### config.mk
export PLATFORM = asap7
export DESIGN_NAME = ifetch_unit_flat
export DESIGN_NICKNAME = d
export VERILOG_FILES = /design/src/rtl/ifetch_unit_pkg.sv /design/src/rtl/ifetch_unit_if.sv /design/src/rtl/ifetch_unit_fetch_fifo.sv /design/src/rtl/ifetch_unit.sv /design/src/flat_wrapper.sv
export SDC_FILE = /design/constraint.sdc
export NUM_CORES = 1
export LEC_CHECK = 0
export BUFFER_PORTS_ARGS = -buffer_cell BUFx2_ASAP7_75t_R
export CAP_MARGIN = 20
export CELL_PAD_IN_SITES_DETAIL_PLACEMENT = 1
export CELL_PAD_IN_SITES_GLOBAL_PLACEMENT = 2
export CORE_ASPECT_RATIO = 0.7
export CORE_MARGIN = 0.75
export CORE_UTILIZATION = 40
export CORNER = BC
export DETAILED_ROUTE_END_ITERATION = 6
export PLACE_DENSITY_LB_ADDON = 0.1
export SLEW_MARGIN = 20
export SYNTH_ARGS = -nofsm -noshare
export SYNTH_HDL_FRONTEND = slang
export SYNTH_SLANG_ARGS = --single-unit
### constraint.sdc
# times in ps, capacitances in fF
create_clock -name CLK -period 261 [get_ports CLK]
set_input_delay 52.2 -clock CLK [delete_from_list [all_inputs] [get_ports CLK]]
set_output_delay 52.2 -clock CLK [all_outputs]
set_load 0.5 [all_outputs]
### src/rtl/ifetch_unit_pkg.sv
// mips_pkg: shared fetch-stage types, widths and the misalignment helper
package mips_pkg;
  localparam int INSTR_W = 32;
  localparam logic [INSTR_W-1:0] NOP_INSTR = 32'h0;
  typedef enum logic [1:0] {
    S_IDLE    = 2'd0,
    S_WAIT    = 2'd1,
    S_DISCARD = 2'd2
  } ifetch_state_t;
  function automatic logic is_misaligned(input logic [1:0] lsb);
    return lsb != 2'b00;
  endfunction
endpackage

### src/rtl/ifetch_unit_if.sv
// ifetch_unit_if: imem req/ack bus plus decode valid/ready bus; master = fetch unit, slave = memory and decode
interface ifetch_unit_if import mips_pkg::*; #(
  parameter int ADDR_W = 32
);
  logic               imem_req;
  logic [ADDR_W-1:0]  imem_addr;
  logic               imem_ack;
  logic [INSTR_W-1:0] imem_rdata;
  logic               if_valid;
  logic [INSTR_W-1:0] if_instr;
  logic [ADDR_W-1:0]  if_pc;
  logic               if_misalign;
  logic               id_ready;
  modport master (
    output imem_req, imem_addr, if_valid, if_instr, if_pc, if_misalign,
    input  imem_ack, imem_rdata, id_ready
  );
  modport slave (
    input  imem_req, imem_addr, if_valid, if_instr, if_pc, if_misalign,
    output imem_ack, imem_rdata, id_ready
  );
endinterface

### src/rtl/ifetch_unit_fetch_fifo.sv
// fetch_fifo: DEPTH x W FIFO with registered head (CLK/RSTn, push+din in, pop/clear in, head/valid/count out)
module fetch_fifo import mips_pkg::*; #(
  parameter int DEPTH = 2,
  parameter int W     = 65
) (
  input  logic                     CLK,
  input  logic                     RSTn,
  input  logic                     push,
  input  logic                     pop,
  input  logic                     clear,
  input  logic [W-1:0]             din,
  output logic [W-1:0]             head,
  output logic                     valid,
  output logic [$clog2(DEPTH):0]   count
);
  localparam int AW = $clog2(DEPTH);
  logic [W-1:0]  mem_q [DEPTH];
  logic [AW-1:0] wr_q, rd_q;
  always_ff @(posedge CLK or negedge RSTn)
    if (!RSTn) begin
      for (int i = 0; i < DEPTH; i++) mem_q[i] <= '0;
      wr_q  <= '0;
      rd_q  <= '0;
      count <= '0;
    end else if (clear) begin
      wr_q  <= '0;
      rd_q  <= '0;
      count <= '0;
    end else begin
      if (push) mem_q[wr_q] <= din;
      wr_q  <= wr_q + AW'(push);
      rd_q  <= rd_q + AW'(pop);
      count <= count + (AW+1)'(push) - (AW+1)'(pop);
    end
  assign head  = mem_q[rd_q];
  assign valid = count != '0;
endmodule

### src/rtl/ifetch_unit.sv
// ifetch_unit: PC-driven fetch (CLK/RSTn, pc_in, pc_stall, flush; bus.master = imem req/ack + decode valid/ready)
module ifetch_unit import mips_pkg::*; #(
  parameter int DEPTH  = 2,
  parameter int ADDR_W = 32
) (
  input  logic              CLK,
  input  logic              RSTn,
  input  logic [ADDR_W-1:0] pc_in,
  output logic              pc_stall,
  input  logic              flush,
  ifetch_unit_if.master     bus
);
  localparam int CW = $clog2(DEPTH) + 1;
  localparam int EW = ADDR_W + INSTR_W + 1;
  ifetch_state_t     state_q;
  logic              req_q;
  logic [ADDR_W-1:0] addr_q;
  logic [CW-1:0]     count;
  logic [EW-1:0]     head;
  logic              valid, issue, done, push;
  assign issue    = state_q == S_IDLE && !flush && count < CW'(DEPTH);
  assign done     = state_q != S_IDLE && bus.imem_ack;
  assign push     = state_q == S_WAIT && bus.imem_ack && !flush;
  assign pc_stall = !RSTn || !push;
  always_ff @(posedge CLK or negedge RSTn)
    if (!RSTn) begin
      state_q <= S_IDLE;
      req_q   <= 1'b0;
      addr_q  <= '0;
    end else begin
      state_q <= issue ? S_WAIT : done ? S_IDLE : state_q == S_WAIT && flush ? S_DISCARD : state_q;
      req_q   <= issue || (req_q && !done);
      if (issue) addr_q <= pc_in;
    end
  fetch_fifo #(.DEPTH(DEPTH), .W(EW)) u_fifo (
    .CLK   (CLK),
    .RSTn  (RSTn),
    .push  (push),
    .pop   (valid && bus.id_ready),
    .clear (flush),
    .din   ({addr_q, bus.imem_rdata, is_misaligned(addr_q[1:0])}),
    .head  (head),
    .valid (valid),
    .count (count)
  );
  assign bus.imem_req  = req_q;
  assign bus.imem_addr = addr_q;
  assign bus.if_valid  = valid;
  assign {bus.if_pc, bus.if_instr, bus.if_misalign} = head;
endmodule

### src/flat_wrapper.sv
// flat-port wrapper written by rule: the top's interface ports become plain ports
module ifetch_unit_flat import mips_pkg::*;
#(
  parameter int DEPTH  = 2,
  parameter int ADDR_W = 32
)
  (CLK, RSTn, pc_in, pc_stall, flush, bus_imem_req, bus_imem_addr, bus_if_valid, bus_if_instr, bus_if_pc, bus_if_misalign, bus_imem_ack, bus_imem_rdata, bus_id_ready);
  ifetch_unit_if #(.ADDR_W(ADDR_W)) bus_i ();
  input  logic CLK;
  input  logic RSTn;
  input  logic [ADDR_W-1:0] pc_in;
  output logic pc_stall;
  input  logic flush;
  output wire logic [$bits(bus_i.imem_req)-1:0] bus_imem_req;
  output wire logic [$bits(bus_i.imem_addr)-1:0] bus_imem_addr;
  output wire logic [$bits(bus_i.if_valid)-1:0] bus_if_valid;
  output wire logic [$bits(bus_i.if_instr)-1:0] bus_if_instr;
  output wire logic [$bits(bus_i.if_pc)-1:0] bus_if_pc;
  output wire logic [$bits(bus_i.if_misalign)-1:0] bus_if_misalign;
  input wire logic [$bits(bus_i.imem_ack)-1:0] bus_imem_ack;
  input wire logic [$bits(bus_i.imem_rdata)-1:0] bus_imem_rdata;
  input wire logic [$bits(bus_i.id_ready)-1:0] bus_id_ready;
  assign bus_imem_req = bus_i.imem_req;
  assign bus_imem_addr = bus_i.imem_addr;
  assign bus_if_valid = bus_i.if_valid;
  assign bus_if_instr = bus_i.if_instr;
  assign bus_if_pc = bus_i.if_pc;
  assign bus_if_misalign = bus_i.if_misalign;
  assign bus_i.imem_ack = bus_imem_ack;
  assign bus_i.imem_rdata = bus_imem_rdata;
  assign bus_i.id_ready = bus_id_ready;
  ifetch_unit #(.DEPTH(DEPTH), .ADDR_W(ADDR_W)) u_core (.CLK(CLK), .RSTn(RSTn), .pc_in(pc_in), .pc_stall(pc_stall), .flush(flush), .bus(bus_i));
endmodule
==> results.ini, run 1 <==
[clock_tree]
clock_sinks = 169
htreeDepth = 4
cts_buffers = 17
cts_tree = done
worst_skew_pair.late_latency_ps = 64
clkTransAtPathRegs_ps = 14
cts.path.max_buffers = 2
cts_root_buf = BUFx4

[final_layout]
final_cell_mix = BUFx2, DFFASRHQNx1, TIEHIx1
multiInputGateArea_sq_um = 47.4
final_cells = 1326
diodes = 0
syn_to_final_growth_pct = 28.7
drive_gt1_frac = 0.437
n_fill_cell = 2062
final_util = 0.523
design_area_sq_um = 155
register_area_sq_um = 64.1
nets = 1276
layout_commonest_cell = BUFx2

[floorplan]
initial_core_util = 0.406
ioPinCount = 169
rows = 53
die_width_microns = 22.2
dieArea_sq_um = 356
core-area_sq_um = 297
die_h_microns = 16.0

[worst_setup_path]
timing.rr.start = u_core.state_q[0]
r2r_slack_ps = 37
arrival_ps = 210
required_ps = 209
worstReg2RegEnd = u_core.u_fifo.mem_q[86]
crit_path_start_kind = flop
critPathLaunch = u_core.u_fifo.rd_q
critPathKind = reg -> out
rr_worst_depth = 5
cp_max_fo = 15
crit_path_end_kind = output port

[power]
comb_power_share = 0.369
p_int_mw = 2.73
clkPwrFrac = 0.215
power_density_nw_per_um2 = 25700
netSwitchingPower_mw = 1.25
peakVddDrop_v = 0.00851
swShare = 0.314
seqPwrFrac = 0.416
p_leak_nw = 87.4

[placed_design]
post-place-ws_ps = 34.5
placed_area_sq_um = 140
numPortBuffers = 168
dp_hpwl_mm = 1.74
dp_cells = 1219
place_congestion = 0.542

[global_routing]
grt_max_degree = 100
overflow = 0
grtUsageTotal = 0.0880
grt_pass1_wl_mm = 4.03
grt_pass1_vias = 7802

[routing]
top_layer_used = M5
wire_per_inst_microns = 2.04
wl_m4_microns = 207
m2Wirelength_mm = 1.17
first_iter_violations = 155
drc = 0
vias = 8401
firstDrtPassIters = 4
routed_wl_mm = 2.71
m3_length_mm = 1.24
via_per_inst = 6.34
drtAntennaViolNets = 0

[timing]
timing.final.max_slew_violations = 0
setup_viol_count_final = 3
period_share = 1.00
max_freq_mhz = 3820
layout_min_cycle_time_ps = 262
rsz0062_at_grt = true
slew_headroom = 0.674
tns_ps = -1.75
worst_slack_ps = -0.855
hold_violations = 0
worstMarginPinSlew_ps = 104
fin_skew_ps = 3.89

[min_path]
hold_path_class = in -> reg
hold_start = bus_imem_rdata[11]
whs_path_depth = 2
hold_end = u_core.u_fifo.mem_q[77]

[logic_synthesis]
yosysSeqAreaShare = 0.532
synthDistinctLibCells = 23
synth_area_sq_um = 120
synth-seq-cells = 169
yosysWarnings = 1
syn_avg_cell_area_sq_um = 0.144
synthCells = 839

[run_status]
status = complete, but fails checks
violations = negative setup slack

[job]
drv_cap = 0

routing by layer:
layer	global-route usage	vias up
M1	-	3160
M2	0.215	4727
M3	0.165	390
M4	0.0297	124
M5	0.0231	0
M6	0	0
M7	0	-
stage by stage:
step | hold WS (ps) | power, mW
floorplan | 35.3 | 2.66
global placement | 39.3 | 3.03
detailed placement | 39.7 | 3.04
CTS | 0.0317 | 3.90
global route | -0.726 | 4.13
finish | 2.83 | 3.98
registers in the layout (all words and copies together) (netlist names):
signal / cells
u_core.state_q: 2
u_core.u_fifo.rd_q: 1
u_core.u_fifo.mem_q: 130
u_core.u_fifo.count: 2
u_core.bus.imem_addr: 32
u_core.u_fifo.wr_q: 1
u_core.bus.imem_req: 1
what timing repair did:
action / in CTS / in global routing
hold endpoints to repair: 35 / 17
gates cloned: 1 / 7
setup buffers: 2 / 16
setup endpoints to repair: 64 / 57
gates resized for setup: 0 / 57
hold buffers: 35 / 13
pin swaps: 0 / 28
cell type report:
class                      instances  share of cell area
clock buffer                      21              0.0256
clock inverter                    11             0.00799
inverter                         102              0.0288
multi-input combinational        485               0.305
sequential                       169               0.413
tap                              106              0.0199
tie                              169              0.0477
timing repair buffer             263               0.151
worst max-delay path by stage:
stage                                     endpoint  slack (ps)
after floorplan                   bus_if_instr[10]          73
after global routing                 bus_if_pc[28]          -8
after detailed placement  u_core.u_fifo.mem_q[127]          35
after global placement     u_core.u_fifo.mem_q[88]          36
after CTS                            bus_if_pc[25]          -2
final                                bus_if_pc[27]        -0.9
cells in the mapped netlist (all sizes together):
library cell	count	area (sq um)
AOI211	1	0.175
AND2	32	2.80
NAND2	167	14.7
XNOR2	1	0.160
NOR3	1	0.160
OR3	5	0.437
BUF	82	6.55
INV	102	4.46
AOI221	1	0.204
AND4	1	0.102
OA21	166	16.9
DFFASRHQN	169	64.1
AO21	66	5.77
NOR2	34	2.97
TIEHI	1	0.0437
AND3	3	0.262
OR2	4	0.350
AOI21	2	0.233
OAI21	1	0.117
power by group through the flow:
stage,logic [mW],clock network (mW),registers (mW)
after floorplan,1.05,0,1.62
after global placement,1.38,0,1.65
after detailed placement,1.39,0,1.65
after CTS,1.41,0.866,1.63
after global routing,1.55,0.898,1.68
final,1.47,0.856,1.66
kinds of logic after synthesis:
family / synth area share
xor+xnor: 0.00133
buf+inv: 0.0914
flops: 0.532
other cells: 0.000363
compound gates: 0.195
simple gates: 0.181
worst max-delay path, cell delays in order (launching register included):
cell	delay, ps
DFFASRHQNx1	42
BUFx6f	19
BUFx24	20
BUFx6f	19
NAND2x2	7
OA21x2	17
BUFx2	13
Note: power is estimated with default switching activity, not from simulation.
==> inputs of run 2 (changes only) <==
Settings changed: CTS_CLUSTER_SIZE set to 40, HOLD_SLACK_MARGIN set to 8.0.
==> results.ini, run 2 (synthesis results as in run 1) <==
[run_status]
status = complete, but fails checks
violations = negative setup slack

[routing]
wl_m4_microns = 199  ; -3.9%
drc = 0  ; unchanged
m2Wirelength_mm = 1.17  ; about the same
firstDrtPassIters = 2  ; -2
routed_wl_mm = 2.71  ; +0.11%
vias = 8509  ; +1.3%
m3_length_mm = 1.26  ; +1.3%
first_iter_violations = 152  ; -1.9%
top_layer_used = M5
via_per_inst = 6.32  ; -0.22%
drtAntennaViolNets = 0  ; unchanged
wire_per_inst_microns = 2.01  ; -1.4%

[worst_setup_path]
required_ps = 209  ; about the same
critPathKind = reg -> out
r2r_slack_ps = 37  ; about the same
cp_max_fo = 19  ; +4
cp-endpoint = bus_if_instr[26]
crit_path_end_kind = output port
arrival_ps = 210  ; about the same
timing.rr.start = u_core.state_q[0]
cp_slowest_cell = DFFASRHQNx1
worstReg2RegEnd = u_core.u_fifo.mem_q[86]
slowest_delay_ps = 42  ; about the same
rr_worst_depth = 5  ; unchanged
worstPathCellList = BUFx6f -> BUFx3 -> BUFx16f -> NAND2x1 -> OA21x2 -> BUFx2
crit_path_start_kind = flop
critPathLaunch = u_core.u_fifo.rd_q

[clock_tree]
htreeDepth = 4  ; unchanged
worst_skew_pair.late_latency_ps = 64  ; about the same
cts_tree = done
cts.path.max_buffers = 2  ; unchanged
clock_sinks = 169  ; unchanged
cts_buffers = 17  ; unchanged
cts_root_buf = BUFx4
clkTransAtPathRegs_ps = 13  ; about the same

[global_routing]
grt_pass1_vias = 7946  ; +1.8%
grtUsageTotal = 0.0890  ; +0.00100
grt_max_degree = 100  ; unchanged
grt_pass1_wl_mm = 4.08  ; +1.3%
overflow = 0  ; unchanged

[final_layout]
nets = 1296  ; +1.6%
final_cell_mix = BUFx2, DFFASRHQNx1, TIEHIx1
layout_commonest_cell = BUFx2
final_util = 0.525  ; +0.00275
diodes = 0  ; unchanged
drive_gt1_frac = 0.443  ; +0.00586
n_fill_cell = 2078  ; +0.78%
largest_register_ffs = 130  ; unchanged
syn_to_final_growth_pct = 29.4
top_register = u_core.u_fifo.mem_q

[timing]
timing.hold.ws_ps = 9.44  ; +6.61 ps
worst_slack_ps = -1.32  ; -0.469 ps
rsz0062_at_grt = true
max_freq_mhz = 3810  ; -0.18%
hold_violations = 0  ; unchanged
slew_headroom = 0.610  ; -0.0635
fin_skew_ps = 3.90  ; +0.00810 ps
period_share = 1.01  ; +0.00180
worstMarginPinSlew_ps = 125  ; +20.3 ps
layout_min_cycle_time_ps = 262  ; +0.469 ps
timing.final.max_slew_violations = 0  ; unchanged
setup_viol_count_final = 6  ; +3

[floorplan]
die_width_microns = 22.2  ; unchanged
dieArea_sq_um = 356  ; unchanged
ioPinCount = 169  ; unchanged
initial_core_util = 0.406  ; unchanged
die_h_microns = 16.0  ; unchanged
rows = 53  ; unchanged
core-area_sq_um = 297  ; unchanged

[job]
drv_cap = 0  ; unchanged

[power]
peakVddDrop_v = 0.00851  ; about the same
p_leak_nw = 86.9  ; -0.57%
power_density_nw_per_um2 = 25500  ; -0.64%

[min_path]
hold_path_class = in -> async

[placed_design]
place_congestion = 0.542  ; unchanged
numPortBuffers = 168  ; unchanged
dp_hpwl_mm = 1.74  ; unchanged

run 2: worst min path at each step:
stage | slack, ps | cells after the start | endpoint
floorplan | 35 | 0 | u_core.bus.imem_addr[0]
global placement | 39 | 1 | u_core.u_fifo.mem_q[0]
detailed placement | 40 | 1 | u_core.u_fifo.mem_q[0]
CTS | 8 | 3 | u_core.state_q[1]
global route | 8 | 3 | u_core.bus.imem_addr[23]
finish | 9 | 3 | u_core.u_fifo.mem_q[112]
run 2: stage by stage:
stage	cell area (sq um)	setup WS (ps)	total power, mW	instances	setup TNS (ps)
after floorplan	128	73.4	2.66	1007	0
after global placement	140	36.3	3.03	1219	0
after detailed placement	140	34.5	3.04	1219	0
after CTS	150	-2.37	3.92	1322	-11.3
after global routing	156	-7.61	4.12	1346	-98.0
final	156	-1.32	3.98	1346	-3.02
run 2: repair_timing:
| action | 4_1_cts | 5_1_grt |
|---|---|---|
| cloned | 1 | 6 |
| setup buffers | 2 | 16 |
| hold endpoints to repair | 69 | 1 |
| pin swaps | 0 | 26 |
| hold buffers | 68 | 1 |
| setup endpoints to repair | 64 | 56 |
| gates resized for setup | 0 | 41 |
run 2: metal layers:
metal | global-route usage | vias up
M4 | 0.0286 | 122
M5 | 0.0229 | 0
M3 | 0.168 | 398
M7 | 0 | -
M6 | 0 | 0
M1 | - | 3200
M2 | 0.218 | 4789
run 2: power by group:
group          total (mW)  switching, mW  internal [mW]  leakage [nW]
Sequential           1.65          0.287           1.37          19.4
Clock               0.857          0.411          0.446          4.50
Combinational        1.47          0.551          0.919          63.0
run 2: layout make-up:
class,count,area [sq um],share of cell area
timing repair buffer,283,24.5,0.157
inverter,102,4.46,0.0286
multi-input combinational,485,47.1,0.302
tap,106,3.09,0.0198
clock buffer,21,3.97,0.0254
clock inverter,11,1.24,0.00795
tie,169,7.39,0.0474
sequential,169,64.1,0.411
run 2: critical path, delay by kind of cell, from the launching register on:
family | cells | cell delay [ps]
flip-flops | 1 | 42
buffers and inverters | 4 | 65
AO/OA/AOI/OAI | 1 | 17
AND/OR/NAND/NOR | 1 | 14
==> inputs of run 3 (changes only) <==
Settings changed: SKIP_CTS_REPAIR_TIMING set to 1.
==> results.ini, run 3 (synthesis results as in run 1) <==
[run_status]
status = completed

[global_routing]
grtUsageTotal = 0.0851  ; -0.00381
top_usage_layer = M2
grt_pass1_wl_mm = 3.90  ; -4.4%
grt_pass1_vias = 7561  ; -4.8%
overflow = 0  ; unchanged
m2_usage = 0.208  ; -0.00999
grt_max_degree = 100  ; unchanged
use_m3 = 0.157  ; -0.0117
use_m4 = 0.0307  ; +0.00204

[clock_tree]
cts_root_buf = BUFx4
cts_buffers = 17  ; unchanged
htreeDepth = 4  ; unchanged
cts_tree = done
clock_sinks = 169  ; unchanged
clkTransAtPathRegs_ps = 13  ; about the same
cts.path.max_buffers = 2  ; unchanged
worst_skew_pair.late_latency_ps = 64  ; about the same

[final_layout]
syn_to_final_growth_pct = 30.5
nets = 1294  ; -0.15%
largest_register_ffs = 130  ; unchanged
final_util = 0.530  ; +0.00447
drive_gt1_frac = 0.461  ; +0.0185
top_register = u_core.u_fifo.mem_q
diodes = 0  ; unchanged
design_area_sq_um = 157  ; +0.85%
layout_commonest_cell = BUFx2
final_cells = 1344  ; -0.15%
final_cell_mix = BUFx2, DFFASRHQNx1, TIEHIx1

[worst_setup_path]
worstPathCellList = BUFx6f -> BUFx3 -> BUFx16f -> NAND2x2 -> OA21x2 -> BUFx2
r2r_slack_ps = 35  ; about the same
cp-endpoint = bus_if_pc[6]
crit_path_end_kind = output port
arrival_ps = 205  ; -5 ps
crit_path_start_kind = flop
critPathKind = reg -> out
worstReg2RegEnd = u_core.u_fifo.mem_q[86]
timing.rr.start = u_core.state_q[0]
rr_worst_depth = 5  ; unchanged
cp_max_fo = 7  ; -12
critPathLaunch = u_core.u_fifo.rd_q
slowest_delay_ps = 42  ; about the same
required_ps = 209  ; about the same
cp_slowest_cell = DFFASRHQNx1

[timing]
hold_violations = 0  ; unchanged
fin_skew_ps = 3.93  ; +0.0366 ps
period_share = 0.986  ; -0.0194
tns_ps = 0  ; +3.02 ps
worstMarginPinSlew_ps = 113  ; -11.4 ps
timing.final.max_slew_violations = 0  ; unchanged
layout_min_cycle_time_ps = 257  ; -5.06 ps
max_freq_mhz = 3890  ; +2.0%
setup_viol_count_final = 0  ; -6
rsz0062_at_grt = true
slew_headroom = 0.646  ; +0.0358

[routing]
routed_wl_mm = 2.70  ; -0.22%
firstDrtPassIters = 4  ; +2
drtAntennaViolNets = 0  ; unchanged
via_per_inst = 6.34  ; +0.25%
vias = 8518  ; +0.11%
drc = 0  ; unchanged
first_iter_violations = 168  ; +11%
wire_per_inst_microns = 2.01  ; about the same

[placed_design]
dp_hpwl_mm = 1.74  ; unchanged
placed_area_sq_um = 140  ; unchanged
place_congestion = 0.542  ; unchanged
dp_cells = 1219  ; unchanged
numPortBuffers = 168  ; unchanged

[floorplan]
dieArea_sq_um = 356  ; unchanged
ioPinCount = 169  ; unchanged
rows = 53  ; unchanged
die_h_microns = 16.0  ; unchanged
initial_core_util = 0.406  ; unchanged
core-area_sq_um = 297  ; unchanged
die_width_microns = 22.2  ; unchanged

[power]
peakVddDrop_v = 0.00857  ; +0.79%
p_leak_nw = 88.6  ; +1.9%
power_density_nw_per_um2 = 25700  ; +0.58%

[job]
drv_cap = 0  ; unchanged

[min_path]
hold_path_class = in -> async

-- run 3: changes by cell type in the layout (fill, tap and decap cells not counted) --
cell,delta
BUFx6f,+3
NAND2x2,+24
BUFx2,-1
BUFx3,-3
NAND2x1,-24
BUFx8,-1
-- run 3: final cells by class --
type	count	area, sq um
tap	106	3.09
fill	2071	140
inverter	102	4.46
clock inverter	11	1.24
sequential	169	64.1
timing repair buffer	281	24.5
multi-input combinational	485	48.5
clock buffer	21	3.97
tie	169	7.39
-- run 3: metrics by stage --
step	setup WS [ps]	total power [mW]	hold slack (ps)
6_report	3.73	4.04	10.4
5_1_grt	-4.20	4.18	8.35
2_1_floorplan	73.4	2.66	35.3
3_3_place_gp	36.3	3.03	39.3
4_1_cts	-12.9	3.89	-4.52
3_5_place_dp	34.5	3.04	39.7
-- run 3: critical path, delay by kind of cell (launching register included) --
kind,cells,cell delay [ps]
AO/OA/AOI/OAI,1,18
flip-flops,1,42
buffers and inverters,4,70
AND/OR/NAND/NOR,1,9
-- run 3: per-layer routing --
metal	share of wire	wire length, microns
M2	0.43	1170
M6	0	0
M4	0.071	192
M7	0	0
M3	0.46	1260
M5	0.031	85
-- run 3: where the power goes --
part           leakage, nW  internal, mW  switching [mW]
Clock                 4.50         0.446           0.411
Combinational         64.7         0.947           0.553
Sequential            19.4          1.37           0.314
-- run 3: how the worst min path moves through the flow --
stage               slack, ps                    from  cells after the start                  endpoint
finish                     10                    RSTn                      3  u_core.u_fifo.mem_q[112]
global route                8               pc_in[13]                      3  u_core.bus.imem_addr[13]
CTS                        -5                   flush                      2    u_core.u_fifo.count[0]
detailed placement         40  u_core.u_fifo.mem_q[0]                      1    u_core.u_fifo.mem_q[0]
global placement           39  u_core.u_fifo.mem_q[0]                      1    u_core.u_fifo.mem_q[0]
floorplan                  35                    RSTn                      0   u_core.bus.imem_addr[0]
